## config.mk

```make
export PLATFORM = asap7
export DESIGN_NAME = music_mem_loader
export DESIGN_NICKNAME = d
export VERILOG_FILES = /design/src/rtl/music_mem_loader.sv
export SDC_FILE = /design/constraint.sdc
export NUM_CORES = 1
export LEC_CHECK = 0
export ABC_AREA = 1
export ABC_CLOCK_PERIOD_IN_PS = 275
export BUFFER_PORTS_ARGS = -buffer_cell BUFx3_ASAP7_75t_R
export CORE_ASPECT_RATIO = 1.1
export CORE_MARGIN = 1
export CORE_UTILIZATION = 45
export CORNER = BC
export DETAILED_ROUTE_END_ITERATION = 7
export PLACE_DENSITY_LB_ADDON = 0.08
export SLEW_MARGIN = 10
export SYNTH_ARGS = -nofsm -noshare
export SYNTH_HDL_FRONTEND = slang
export SYNTH_SLANG_ARGS = --single-unit
```

## constraint.sdc

```tcl
# times in ps, capacitances in fF
create_clock -name clock -period 275 [get_ports clock]
set_input_delay 27.5 -clock clock [delete_from_list [all_inputs] [get_ports clock]]
set_output_delay 27.5 -clock clock [all_outputs]
set_load 1 [all_outputs]
```

## src/rtl/music_mem_loader.sv

```systemverilog
// music_mem_loader: receives a song over a valid/ready byte stream and writes it
// into a 256x8 music memory. The stream is one note-count byte N followed by
// 2N data bytes, which alternate note code and duration.
// Optional feature macro: MUSIC_LOADER_CHECKSUM_EN adds a trailing XOR checksum
// byte covering N and all data bytes. A mismatch aborts the load.
//
// state | meaning
// ------+------------------------------------------------------------
// IDLE  | waiting for start; no load has run since reset
// LEN   | waiting for the note-count byte N
// DATA  | receiving 2N note/duration bytes and writing them to memory
// CSUM  | waiting for the checksum byte (MUSIC_LOADER_CHECKSUM_EN only)
// DONE  | last load succeeded; load_done held until the next start
// ERR   | last load aborted; load_error held until the next start
module music_mem_loader #(
  parameter int TIMEOUT_CYCLES = 50000,
  parameter int MAX_NOTES      = 128
) (
  input  logic       clock,
  input  logic       reset,
  input  logic       start,
  input  logic [7:0] byte_in,
  input  logic       byte_valid,
  output logic       byte_ready,
  output logic       mem_we,
  output logic [7:0] mem_addr,
  output logic [7:0] mem_wdata,
  output logic       busy,
  output logic       load_done,
  output logic       load_error,
  output logic [6:0] song_len
);

  localparam int             TW      = (TIMEOUT_CYCLES > 2) ? $clog2(TIMEOUT_CYCLES) : 1;
  localparam logic [TW-1:0]  TO_LOAD = TW'(TIMEOUT_CYCLES - 1);
  localparam logic [8:0]     MAX_N9  = 9'(MAX_NOTES);

  typedef enum logic [2:0] {
    IDLE = 3'd0,
    LEN  = 3'd1,
    DATA = 3'd2,
`ifdef MUSIC_LOADER_CHECKSUM_EN
    CSUM = 3'd3,
`endif
    DONE = 3'd4,
    ERR  = 3'd5
  } state_t;

  state_t     state;
  state_t     next_state;

  logic [TW-1:0] to_cnt;
  logic [7:0]    byte_cnt;
  logic [6:0]    n_m1;

  logic accept;
  logic start_load;
  logic len_ok;
  logic last_byte;
  logic to_zero;
  logic enter_done;

`ifdef MUSIC_LOADER_CHECKSUM_EN
  logic [7:0] csum;
  logic       csum_ok;
`endif

  // State register.
  always_ff @(posedge clock) begin
    if (reset) begin
      state <= IDLE;
    end else begin
      state <= next_state;
    end
  end

  // Next-state decode and handshake/status outputs.
  always_comb begin
    next_state = state;
    byte_ready = 1'b0;
    busy       = 1'b0;
    load_done  = 1'b0;
    load_error = 1'b0;
    start_load = 1'b0;
    len_ok     = (byte_in != 8'd0) && ({1'b0, byte_in} <= MAX_N9);
    // The final data byte sits at address 2N-1 = {N-1, 1}; comparing against
    // that avoids needing a 9-bit byte counter for N = 128.
    last_byte  = (byte_cnt == {n_m1, 1'b1});
    to_zero    = (to_cnt == '0);
`ifdef MUSIC_LOADER_CHECKSUM_EN
    csum_ok    = (byte_in == csum);
`endif
    case (state)
      IDLE, DONE, ERR: begin
        load_done  = (state == DONE);
        load_error = (state == ERR);
        if (start) begin
          start_load = 1'b1;
          next_state = LEN;
        end
      end
      LEN: begin
        byte_ready = 1'b1;
        busy       = 1'b1;
        if (byte_valid) begin
          next_state = len_ok ? DATA : ERR;
        end else if (to_zero) begin
          next_state = ERR;
        end
      end
      DATA: begin
        byte_ready = 1'b1;
        busy       = 1'b1;
        if (byte_valid) begin
          if (last_byte) begin
`ifdef MUSIC_LOADER_CHECKSUM_EN
            next_state = CSUM;
`else
            next_state = DONE;
`endif
          end
        end else if (to_zero) begin
          next_state = ERR;
        end
      end
`ifdef MUSIC_LOADER_CHECKSUM_EN
      CSUM: begin
        byte_ready = 1'b1;
        busy       = 1'b1;
        if (byte_valid) begin
          next_state = csum_ok ? DONE : ERR;
        end else if (to_zero) begin
          next_state = ERR;
        end
      end
`endif
      default: begin
        next_state = IDLE;
      end
    endcase
    accept     = byte_ready & byte_valid;
    enter_done = (next_state == DONE) && (state != DONE);
  end

  // Idle-gap timer: reloads on load start and on every accepted byte, then
  // counts down; the terminal count is only acted on when no byte arrives.
  always_ff @(posedge clock) begin
    if (reset) begin
      to_cnt <= '0;
    end else if (start_load || accept) begin
      to_cnt <= TO_LOAD;
    end else if (busy && !to_zero) begin
      to_cnt <= to_cnt - 1'b1;
    end
  end

  // Note count capture and data byte addressing.
  always_ff @(posedge clock) begin
    if (reset) begin
      byte_cnt <= 8'd0;
      n_m1     <= 7'd0;
    end else if (start_load) begin
      byte_cnt <= 8'd0;
    end else if (accept) begin
      if (state == LEN && len_ok) begin
        n_m1 <= 7'(byte_in - 8'd1);
      end
      // Holding on the last byte keeps the counter from wrapping at N = 128.
      if (state == DATA && !last_byte) begin
        byte_cnt <= byte_cnt + 8'd1;
      end
    end
  end

  // Memory write port: one registered write per accepted data byte.
  always_ff @(posedge clock) begin
    if (reset) begin
      mem_we    <= 1'b0;
      mem_addr  <= 8'd0;
      mem_wdata <= 8'd0;
    end else begin
      mem_we <= 1'b0;
      if (accept && state == DATA) begin
        mem_we    <= 1'b1;
        mem_addr  <= byte_cnt;
        mem_wdata <= byte_in;
      end
    end
  end

  // Song length only updates on a successful load.
  always_ff @(posedge clock) begin
    if (reset) begin
      song_len <= 7'd0;
    end else if (enter_done) begin
      song_len <= n_m1;
    end
  end

`ifdef MUSIC_LOADER_CHECKSUM_EN
  // Running XOR over the count byte and every data byte.
  always_ff @(posedge clock) begin
    if (reset || start_load) begin
      csum <= 8'd0;
    end else if (accept && (state == LEN || state == DATA)) begin
      csum <= csum ^ byte_in;
    end
  end
`endif

endmodule
```

==> impl_results.md, run 1 <==
- DIE AREA: 149 µm²
- Share of cells above drive strength 1: 38.4%
- Final hold vios: 0
- P_int: just over 0.5 mW
- Worst Hold Endpoint: to_cnt[6]
- Reg2reg setup slack: 32 ps
- Crit path largest cell delay: a little over 50 ps
- Minimum clock period: 243 ps
- Root Buffer: BUFx2
- CP top delay family: simple AND/OR/NAND/NOR gates
- LEAKAGE: 34.4 nW
- # port buffers: 39
- Reg2Reg Depth: 11
- Register area share after synthesis: 36.1%
- WL M3: 428 µm
- Die W: around 12 µm
- Outcome: finished, final reports clean
- Adder-cell share of the synthesized area: 0%
- Most frequent cells in the layout: 68 x INVx1, 58 x DFFHQNx1, 55 x OA21x2
- Row cnt: 39
- Max Slew Vio Count: 0
- Worst Hold Path Cells: 3
- Sum Neg Setup Slack: 0 ps
- Bufs on Longest Clock Path: 2
- CTS tree: built
- Synthesis-to-finish area growth: 14.8%
- Hold path startpoint: reset
- Synth area leaders: DFFHQNx1 36%, OA21x2 12%, INVx1 6.3%, NOR2x1 6.0%, NAND2x1 5.4%
- Avg Inst Size Synth: 0.123 µm²
- P_sw: 0.252 mW
- Core area: 102 µm²
- Worst endpoint required time: 308 ps
- M2 WL: 345 µm
- Inserted Diodes: 0
- Placer Congestion: 0.543
- Post-Syn Area: approximately 47 µm²
- RR Endpoint: to_cnt[14]
- Post-CTS setup buffer count: 0
- CP cell instances: NAND2x2 > NOR2x2 > NAND2x2 > INVx1 > NAND2x1 > NAND2x2 > NOR2x2 > AND2x4 > NAND2x1 > OR2x2 > AOI21x1
- Register bit total from synthesis: 58
- Sw Share: 33.3%
- Crit Path Max Fanout: 7
- Via count: 3146
- DP HPWL: 631 µm
- Later-pin clock latency in the skew report: 44 ps
- Post-synth top area share: 36.1%
- RSZ-0062 raised after global routing: no
- DR vias/cell: 6.11
- Crit path DAT: 276 ps
- Routed Antenna Nets: 0
- Starting DRC count in detailed routing: 49
- Routed WL: around 840 µm
- Critical path endpoint category: flip-flop
- Remaining DRCs: 0
- CTS Buf Count: 9
- Critical path's most frequent cell: NAND2x2
- Worst min path class: in2reg
- CP max-delay cell: DFFHQNx1
- Fmax: 4110 MHz
- Xor and xnor area share after synthesis: approximately 3.8%
- Crit Path Class: reg2reg
- Nets@finish: 446
- MaxCap Viol Count: 0
- Vias in the first global route: 3126
- Period utilization: 88.5%
- Die H: 12.7 µm
- CP bufs+invs: 1
- Synth area leader: DFFHQNx1
- Total power: about 0.76 mW
- Clock Power Share: between 20% and 30%
- Final setup vio count: 0
- Average routed wire per standard cell: 1.64 µm
- Clk_skew: 3.15 ps
- Pre-antenna DRT Iters: 3
- Largest net degree at the start of global routing: 25
- Post-Syn Instances: 382
- Starting Density: 46.0%
- Sink Count: 58
- Simple-gate share of the synthesized area: 25.0%
- Largest family of logic cells by synthesized area: compound AO/OA/AOI/OAI gates
- First-pass GRT wire length: 1.41 mm
- CTS clk-pin slew, worst paths: 21 ps
- Depth of the CTS H-tree: 3
- Grt ovf: 0
- DR WL M4: 38 µm
- Post-synthesis compound-gate area fraction: 26.4%
- Cell variety after synth: 28
- I/O pin cnt: 40
- Reg power frac: 48.2%
- Synthesized netlist net count: 394
- Worst R2R Start: to_cnt[0]
- All-Layer GR Usage: 7.39%
- Hold WS: 9.50 ps
- Worst-Margin Slew: 87.9 ps
- Slew headroom: between 70% and 80%
- Final Util: 52.8%
- PwrDens: 14100 mW/mm²
- Peak supply drop: approximately 4.3 mV
- Startpoint types: flip-flop
- Comb pwr share: 28.1%
- Yosys warnings: 1
- Most common cell after layout, fill and taps aside: INVx1
## metal layers
metal | track usage [%] | share of wire [%]
M4 | 2.05 | 4.5
M2 | 15.9 | 41
M7 | 0 | 0
M6 | 0 | 0
M5 | 2.92 | 3.6
M3 | 15.1 | 51
## state kept, by name, summed over array words and instances (netlist names)
name,cells
mem_wdata,8
n_m1,7
state,3
song_len,7
mem_addr,8
to_cnt,16
byte_cnt,8
mem_we,1
## through the flow
stage	std cells	area, µm²	setup slack, ps
after floorplan	382	46.9	46.7
after global placement	491	52.0	35.5
after detailed placement	491	52.0	31.8
after CTS	515	53.8	33.3
after global routing	515	53.8	21.1
final	515	53.8	31.8
## how the worst max path moves through the flow
| stage | start | to | cells past startpoint |
|---|---|---|---|
| after floorplan | to_cnt[0] | to_cnt[14] | 11 |
| after global placement | state[0] | song_len[1] | 9 |
| after detailed placement | state[0] | song_len[1] | 9 |
| after CTS | to_cnt[0] | to_cnt[14] | 11 |
| after global routing | state[0] | song_len[1] | 9 |
| final | to_cnt[0] | to_cnt[14] | 11 |
## kinds of logic after synthesis
group,count (synthesis)
xor+xnor,11
simple gates,113
compound gates,117
flops,58
buf+inv,83
## tightest hold or removal path, delay by kind of cell
family | cells | cell delay (ps)
buffers and inverters | 2 | 30
AO/OA/AOI/OAI | 1 | 8
## power groups by stage
| stage | clock network [mW] | logic (mW) | registers [mW] |
|---|---|---|---|
| floorplan | 0 | 0.181 | 0.375 |
| global placement | 0 | 0.210 | 0.377 |
| detailed placement | 0 | 0.211 | 0.377 |
| CTS | 0.183 | 0.214 | 0.365 |
| global route | 0.195 | 0.224 | 0.366 |
| finish | 0.180 | 0.213 | 0.365 |
## cell usage after synthesis
| cell type | number |
|---|---|
| NAND3x1 | 4 |
| AO21x1 | 18 |
| BUFx3 | 1 |
| NOR2x2 | 5 |
| OA211x2 | 4 |
| DFFHQNx1 | 58 |
| XNOR2x2 | 1 |
| OA21x2 | 55 |
| AOI21x1 | 21 |
| NOR2x1 | 32 |
| AND5x1 | 1 |
| OR3x1 | 2 |
| NAND2x1 | 29 |
| AND3x4 | 1 |
| BUFx2 | 10 |
| AND2x4 | 2 |
| AND3x2 | 1 |
| OR2x2 | 2 |
| NAND2x2 | 5 |
| XOR2x2 | 10 |
| AND2x2 | 12 |
| BUFx6f | 1 |
| AOI211x1 | 1 |
| OAI21x1 | 18 |
| INVx1 | 68 |
| INVx2 | 3 |
| AND3x1 | 8 |
| NOR3x1 | 9 |
## area by class of cell
| class | count | area (µm²) |
|---|---|---|
| timing repair buffer | 53 | 4.55 |
| clock buffer | 14 | 1.06 |
| sequential | 58 | 16.9 |
| inverter | 71 | 3.15 |
| multi-input combinational | 241 | 25.8 |
| fill | 558 | 48.0 |
| tap | 78 | 2.27 |
## timing repair
action | in CTS | in global routing
setup endpoints to repair | 0 | 0
resized for setup | 0 | 0
hold endpoints to repair | 15 | 0
hold buffers | 10 | 0
Power figures use the tool's default switching activity.
==> run 2: changes to the inputs <==
--- a/config.mk
+++ b/config.mk
@@ -5,7 +5,6 @@
 export SDC_FILE = /design/constraint.sdc
 export NUM_CORES = 1
 export LEC_CHECK = 0
-export ABC_AREA = 1
 export ABC_CLOCK_PERIOD_IN_PS = 275
 export BUFFER_PORTS_ARGS = -buffer_cell BUFx3_ASAP7_75t_R
 export CORE_ASPECT_RATIO = 1.1
==> impl_results.md, run 2 <==
- GRT busiest layer: M2 (unchanged)
- Die H: 12.3 µm (was 12.7 µm)
- P_int: 0.556 mW (was 0.505 mW)
- Max Slew Vio Count: 0 (unchanged)
- Worst-Margin Slew: 62.8 ps (was 87.9 ps)
- Starting DRC count in detailed routing: 84 (was 49)
- Worst slack, placed: 29.5 ps (was 31.8 ps)
- Core area: 92.8 µm² (was 102 µm²)
- Top reg by flops: to_cnt (unchanged)
- Synthesized netlist net count: 331 (was 394)
- Hold path startpoint: byte_in[1] (was reset)
- Worst endpoint required time: 312 ps (was 308 ps)
- Avg Inst Size Synth: 0.136 µm² (was 0.123 µm²)
- Period utilization: 88.8% (was 88.5%)
- First-pass GRT wire length: 1.25 mm (was 1.41 mm)
- Crit path DAT: 281 ps (was 276 ps)
- Via count: 2864 (was 3146)
- Clock Power Share: 33.6% (was 23.7%)
- Share of flip-flops with an asynchronous set or reset: 0% (unchanged)
- Post-CTS setup buffer count: 0 (unchanged)
- CTS tree: built (unchanged)
- Placer Congestion: 0.538 (was 0.543)
- All-Layer GR Usage: 7.17% (was 7.39%)
- CP max-delay cell: DFFHQNx1 (unchanged)
- Share of cells above drive strength 1: 44.1% (was 38.4%)
- DP HPWL: 559 µm (was 631 µm)
- Most frequent cells in the layout: 58 x DFFHQNx1, 48 x BUFx3, 38 x INVx1 (was 68 x INVx1, 58 x DFFHQNx1, 55 x OA21x2)
- Remaining DRCs: 0 (unchanged)
- # port buffers: 39 (unchanged)
- Grt ovf: 0 (unchanged)
- Post-synth top area share: 39.1% (was 36.1%)
- Die W: 11.3 µm (was 11.7 µm)
- Fmax: 4090 MHz (was 4110 MHz)
- CTS clk-pin slew, worst paths: 23 ps (was 21 ps)
- Final hold vios: 0 (unchanged)
- Nets@finish: 378 (was 446)
- Worst R2R Start: state[1] (was to_cnt[0])
- Synth area leader: DFFHQNx1 (unchanged)
- Hold WS: 3.78 ps (was 9.50 ps)
- GR Util M2: 16.3% (was 15.9%)
- MaxCap Viol Count: 0 (unchanged)
- Synth area leaders: DFFHQNx1 39%, OA211x2 7.0%, XNOR2x2 6.3%, NAND2x1 5.1%, XOR2x2 4.8% (was DFFHQNx1 36%, OA21x2 12%, INVx1 6.3%, NOR2x1 6.0%, NAND2x1 5.4%)
- LEAKAGE: 34.0 nW (was 34.4 nW)
- Sw Share: 26.4% (was 33.3%)
- M4 GRT Util: 2.69% (was 2.05%)
- Row cnt: 37 (was 39)
- Post-Syn Instances: 319 (was 382)
- CP cell instances: INVx2 > AND3x1 > NAND2x2 > OR5x1 > OR5x1 > XOR2x2 > AND2x4 (was NAND2x2 > NOR2x2 > NAND2x2 > INVx1 > NAND2x1 > NAND2x2 > NOR2x2 > AND2x4 > NAND2x1 > OR2x2 > AOI21x1)
- Root Buffer: BUFx2 (unchanged)
- Sum Neg Setup Slack: 0 ps (unchanged)
- Clk_skew: 3.10 ps (was 3.15 ps)
- Yosys warnings: 1 (unchanged)
- Minimum clock period: 244 ps (was 243 ps)
- Most common cell after layout, fill and taps aside: DFFHQNx1 (was INVx1)
- Setup WS post-layout: 30.7 ps (was 31.8 ps)
- Register bit total from synthesis: 58 (unchanged)
- Worst min path class: in2reg (unchanged)
- Top FF cell, synth: DFFHQNx1 (unchanged)
- Peak supply drop: 3.43 mV (was 4.30 mV)
- Reg power frac: 47.2% (was 48.2%)
- Post-Syn Area: 43.2 µm² (was 46.9 µm²)
- Final setup vio count: 0 (unchanged)
- DR vias/cell: 6.45 (was 6.11)
- PwrDens: 15100 mW/mm² (was 14100 mW/mm²)
- Sink Count: 58 (unchanged)
- CP Launch Point: state[1] (was to_cnt[0])
- Inserted Diodes: 0 (unchanged)
- GR Layer Usage M3: 13.0% (was 15.1%)
- Average routed wire per standard cell: 1.72 µm (was 1.64 µm)
- Cell variety after synth: 32 (was 28)
- Crit path largest cell delay: 53 ps (was 51 ps)
- Crit Path Class: reg2reg (unchanged)
- Comb pwr share: 19.3% (was 28.1%)
- Slew headroom: 80.4% (was 72.5%)
- Starting Density: 46.6% (was 46.0%)
- Outcome: finished, final reports clean (unchanged)
- Cts repair resizes: 0 (unchanged)
- Startpoint types: flip-flop (unchanged)
- Routed Antenna Nets: 0 (unchanged)
- Vias in the first global route: 2725 (was 3126)
- Critical path endpoint category: flip-flop (unchanged)
- DIE AREA: 139 µm² (was 149 µm²)
- CTS Buf Count: 9 (unchanged)
- Later-pin clock latency in the skew report: 44 ps (about the same)
- Max FFs per register: 16 (unchanged)
- Critical path's most frequent cell: OR5x1 (was NAND2x2)
- I/O pin cnt: 40 (unchanged)
- Total power: 0.756 mW (was 0.757 mW)
- Final Util: 54.0% (was 52.8%)
- Most common cell in the netlist: DFFHQNx1 (was INVx1)
- Synth cell count leaders: 58 x DFFHQNx1, 38 x INVx1, 26 x OA211x2 (was 68 x INVx1, 58 x DFFHQNx1, 55 x OA21x2)
- Largest net degree at the start of global routing: 35 (was 25)
- Routed WL: 763 µm (was 843 µm)
- P_sw: 0.200 mW (was 0.252 mW)
- Pre-antenna DRT Iters: 3 (unchanged)
- RSZ-0062 raised after global routing: no (unchanged)
- Bufs on Longest Clock Path: 2 (unchanged)
- Register area share after synthesis: 39.1% (was 36.1%)
- Depth of the CTS H-tree: 3 (unchanged)
- Crit Path Max Fanout: 6 (was 7)
- Synthesis-to-finish area growth: 15.9% (was 14.8%)
==> run 2: repair_timing <==
| action | 4_1_cts | 5_1_grt |
|---|---|---|
| hold endpoints to repair | 9 | 5 |
| hold buffers | 1 | 5 |
| endpoints found under the setup margin | 0 | 0 |
==> run 2: power by group through the flow <==
stage	Sequential (mW)	Combinational (mW)	Clock, mW
global placement	0.369	0.145	0
CTS	0.357	0.145	0.257
floorplan	0.367	0.120	0
finish	0.356	0.146	0.254
detailed placement	0.369	0.145	0
global route	0.358	0.153	0.267
==> run 2: kinds of logic (layout without fill, tap and decap cells) <==
| kind of cell | count (synthesis) | count (layout) | share of synthesized area, % |
|---|---|---|---|
| flops | 58 | 58 | 39.1 |
| xor+xnor | 31 | 31 | 11.5 |
| simple gates | 98 | 98 | 21.8 |
| compound gates | 75 | 75 | 19.9 |
| buf+inv | 57 | 108 | 7.59 |
==> run 2: worst max-delay path, delay by kind of cell (launching register included) <==
family        cells  cell delay (ps)
flops             1               53
simple gates      5              140
buf+inv           1               15
xor+xnor          1               26
==> run 2: cell type report <==
class                           count  area, µm²
Clock buffer                       15       1.66
Fill cell                         515       42.6
Inverter                           39       1.72
Multi-Input combinational cell    204       23.1
Sequential cell                    58       16.9
Tap cell                           74       2.16
Timing Repair Buffer               54       4.64
==> run 2: path summary, 6_finish.rpt <==
path	cells after the start	end	slack, ps
worst max-delay path	7	byte_cnt[7]	31
worst min register to register	1	song_len[6]	41
worst max register to register	7	byte_cnt[7]	31
worst min-delay path	2	mem_wdata[1]	4
==> run 2: layer usage <==
metal  vias up  part of all wire (%)  wire (µm)
M4          32                   5.6         43
M7           -                     0          0
M5           0                   4.1         31
M2        1565                    43        331
M1        1179                     -          -
M6           0                     0          0
M3          88                    47        356
==> run 2: stage by stage <==
step	instance area, µm²	instances
after floorplan	43.2	319
after CTS	49.8	439
after global routing	50.1	444
after detailed placement	48.0	423
final	50.1	444
after global placement	48.0	423
==> run 3: changes to the inputs <==
==> constraint.sdc (replaced) <==
# times in ps, capacitances in fF
create_clock -name clock -period 275 [get_ports clock]
set_input_delay 0 -clock clock [delete_from_list [all_inputs] [get_ports clock]]
set_output_delay 0 -clock clock [all_outputs]
set_load 1 [all_outputs]
==> impl_results.md, run 3 (same netlist as run 2, synthesis figures left out) <==
- Outcome: finished, final reports clean (unchanged)
- Largest net degree at the start of global routing: 35 (unchanged)
- WL M3: 364 µm (was 356 µm)
- Worst min path class: in2reg (unchanged)
- Non-Filler Instances: 463 (was 444)
- Final Cell Area: 51.5 µm² (was 50.1 µm²)
- LEAKAGE: 34.9 nW (was 34.0 nW)
- Cts repair resizes: 0 (unchanged)
- Clk_skew: 3.53 ps (was 3.10 ps)
- Share of cells above drive strength 1: 46.8% (was 44.1%)
- Via count: 2973 (was 2864)
- Dpl cell area: 47.9 µm² (was 48.0 µm²)
- Top reg by flops: to_cnt (unchanged)
- Startpoint types: flip-flop (unchanged)
- # port buffers: 39 (unchanged)
- Placer Congestion: 0.536 (was 0.538)
- Row cnt: 37 (unchanged)
- Starting DRC count in detailed routing: 70 (was 84)
- I/O pin cnt: 40 (unchanged)
- Most frequent cells in the layout: 58 x DFFHQNx1, 46 x BUFx3, 38 x INVx1 (was 58 x DFFHQNx1, 48 x BUFx3, 38 x INVx1)
- Peak supply drop: 4.64 mV (was 3.43 mV)
- Crit path DAT: 283 ps (was 281 ps)
- Crit Path Max Fanout: 6 (unchanged)
- Root Buffer: BUFx2 (unchanged)
- Placed cell count: 421 (was 423)
- Synthesis-to-finish area growth: 19.1% (was 15.9%)
- Remaining DRCs: 0 (unchanged)
- Max Slew Vio Count: 0 (unchanged)
- Max FFs per register: 16 (unchanged)
- Sum Neg Setup Slack: 0 ps (unchanged)
- CTS tree: built (unchanged)
- Routed WL: 787 µm (was 763 µm)
- Worst endpoint required time: 315 ps (was 312 ps)
- M2 WL: 342 µm (was 331 µm)
- All-Layer GR Usage: 7.41% (was 7.17%)
- RSZ-0062 raised after global routing: no (unchanged)
- Vias in the first global route: 2844 (was 2725)
- DP HPWL: 557 µm (was 559 µm)
- Worst-Margin Slew: 158 ps (was 62.8 ps)
- PwrDens: 14800 mW/mm² (was 15100 mW/mm²)
- Crit Path Class: reg2reg (unchanged)
- Minimum clock period: 243 ps (was 244 ps)
- Core area: 92.8 µm² (unchanged)
- Routed Antenna Nets: 0 (unchanged)
- Hold WS: 3.18 ps (was 3.78 ps)
- Grt ovf: 0 (unchanged)
- Fill cells: 529 (was 515)
- Sink Count: 58 (unchanged)
- Slew headroom: 50.7% (was 80.4%)
- Pre-antenna DRT Iters: 3 (unchanged)
- Total power: 0.763 mW (was 0.756 mW)
- DR vias/cell: 6.42 (was 6.45)
- DIE AREA: 139 µm² (unchanged)
- Starting Density: 46.6% (unchanged)
- CTS clk-pin slew, worst paths: 22 ps (was 23 ps)
- First-pass GRT wire length: 1.30 mm (was 1.25 mm)
- DR WL M4: 54 µm (was 43 µm)
- Bufs on Longest Clock Path: 2 (unchanged)
- Worst slack, placed: 29.3 ps (was 29.5 ps)
- Critical path endpoint category: flip-flop (unchanged)
- MaxCap Viol Count: 0 (unchanged)
- Later-pin clock latency in the skew report: 45 ps (was 44 ps)
- Final setup vio count: 0 (unchanged)
- Average routed wire per standard cell: 1.70 µm (was 1.72 µm)
- Die H: 12.3 µm (unchanged)
- CTS Buf Count: 9 (unchanged)
- Final hold vios: 0 (unchanged)
- Depth of the CTS H-tree: 3 (unchanged)
- Fmax: 4120 MHz (was 4090 MHz)
- Inserted Diodes: 0 (unchanged)
- Die W: 11.3 µm (unchanged)
- Most common cell after layout, fill and taps aside: DFFHQNx1 (unchanged)
- Nets@finish: 397 (was 378)
- Period utilization: 88.3% (was 88.8%)
- Setup WS post-layout: 32.1 ps (was 30.7 ps)
- Final Util: 55.5% (was 54.0%)
==> run 3: cell count changes in the layout (fill, tap and decap cells not counted) <==
cell,change
BUFx2,+21
BUFx3,-2
==> run 3: per-layer routing <==
layer / up-vias / share of wire (%) / global-route usage, %
M1: 1217 / - / -
M2: 1615 / 43 / 17.9
M3: 106 / 46 / 13.2
M4: 33 / 6.9 / 2.96
M5: 2 / 3.2 / 2.61
M6: 0 / 0 / 0
M7: - / 0 / 0
==> run 3: timing repair <==
item	CTS	global route
endpoints found under the hold margin	27	0
hold buffers	27	0
setup buffers	0	0
==> run 3: final cells by class <==
type                            count  area [µm²]  area share (%)
Clock buffer                       15        1.66            3.23
Timing Repair Buffer               73        5.99            11.6
Inverter                           39        1.72            3.34
Multi-Input combinational cell    204        23.1            44.8
Sequential cell                    58        16.9            32.8
Tap cell                           74        2.16            4.19
==> run 3: critical path, cell delays in order (launching register included) <==
cell and delay (ps):
DFFHQNx1 57, XNOR2x2 29, AND4x1 13, AND4x1 15
OR5x1 46, OR5x1 37, XOR2x2 26, AND2x4 13
==> run 3: final timing paths <==
kind,startpoint,end,slack [ps],cells past startpoint
worst max-delay path,byte_cnt[5],byte_cnt[7],32,7
worst min-delay path,byte_in[1],mem_wdata[1],3,4
worst max register to register,byte_cnt[5],byte_cnt[7],32,7
worst min register to register,song_len[2],song_len[2],41,1
==> run 3: power breakdown <==
group / internal (mW) / switching, mW
combinational: 0.0813 / 0.0695
clock: 0.138 / 0.117
sequential: 0.341 / 0.0164
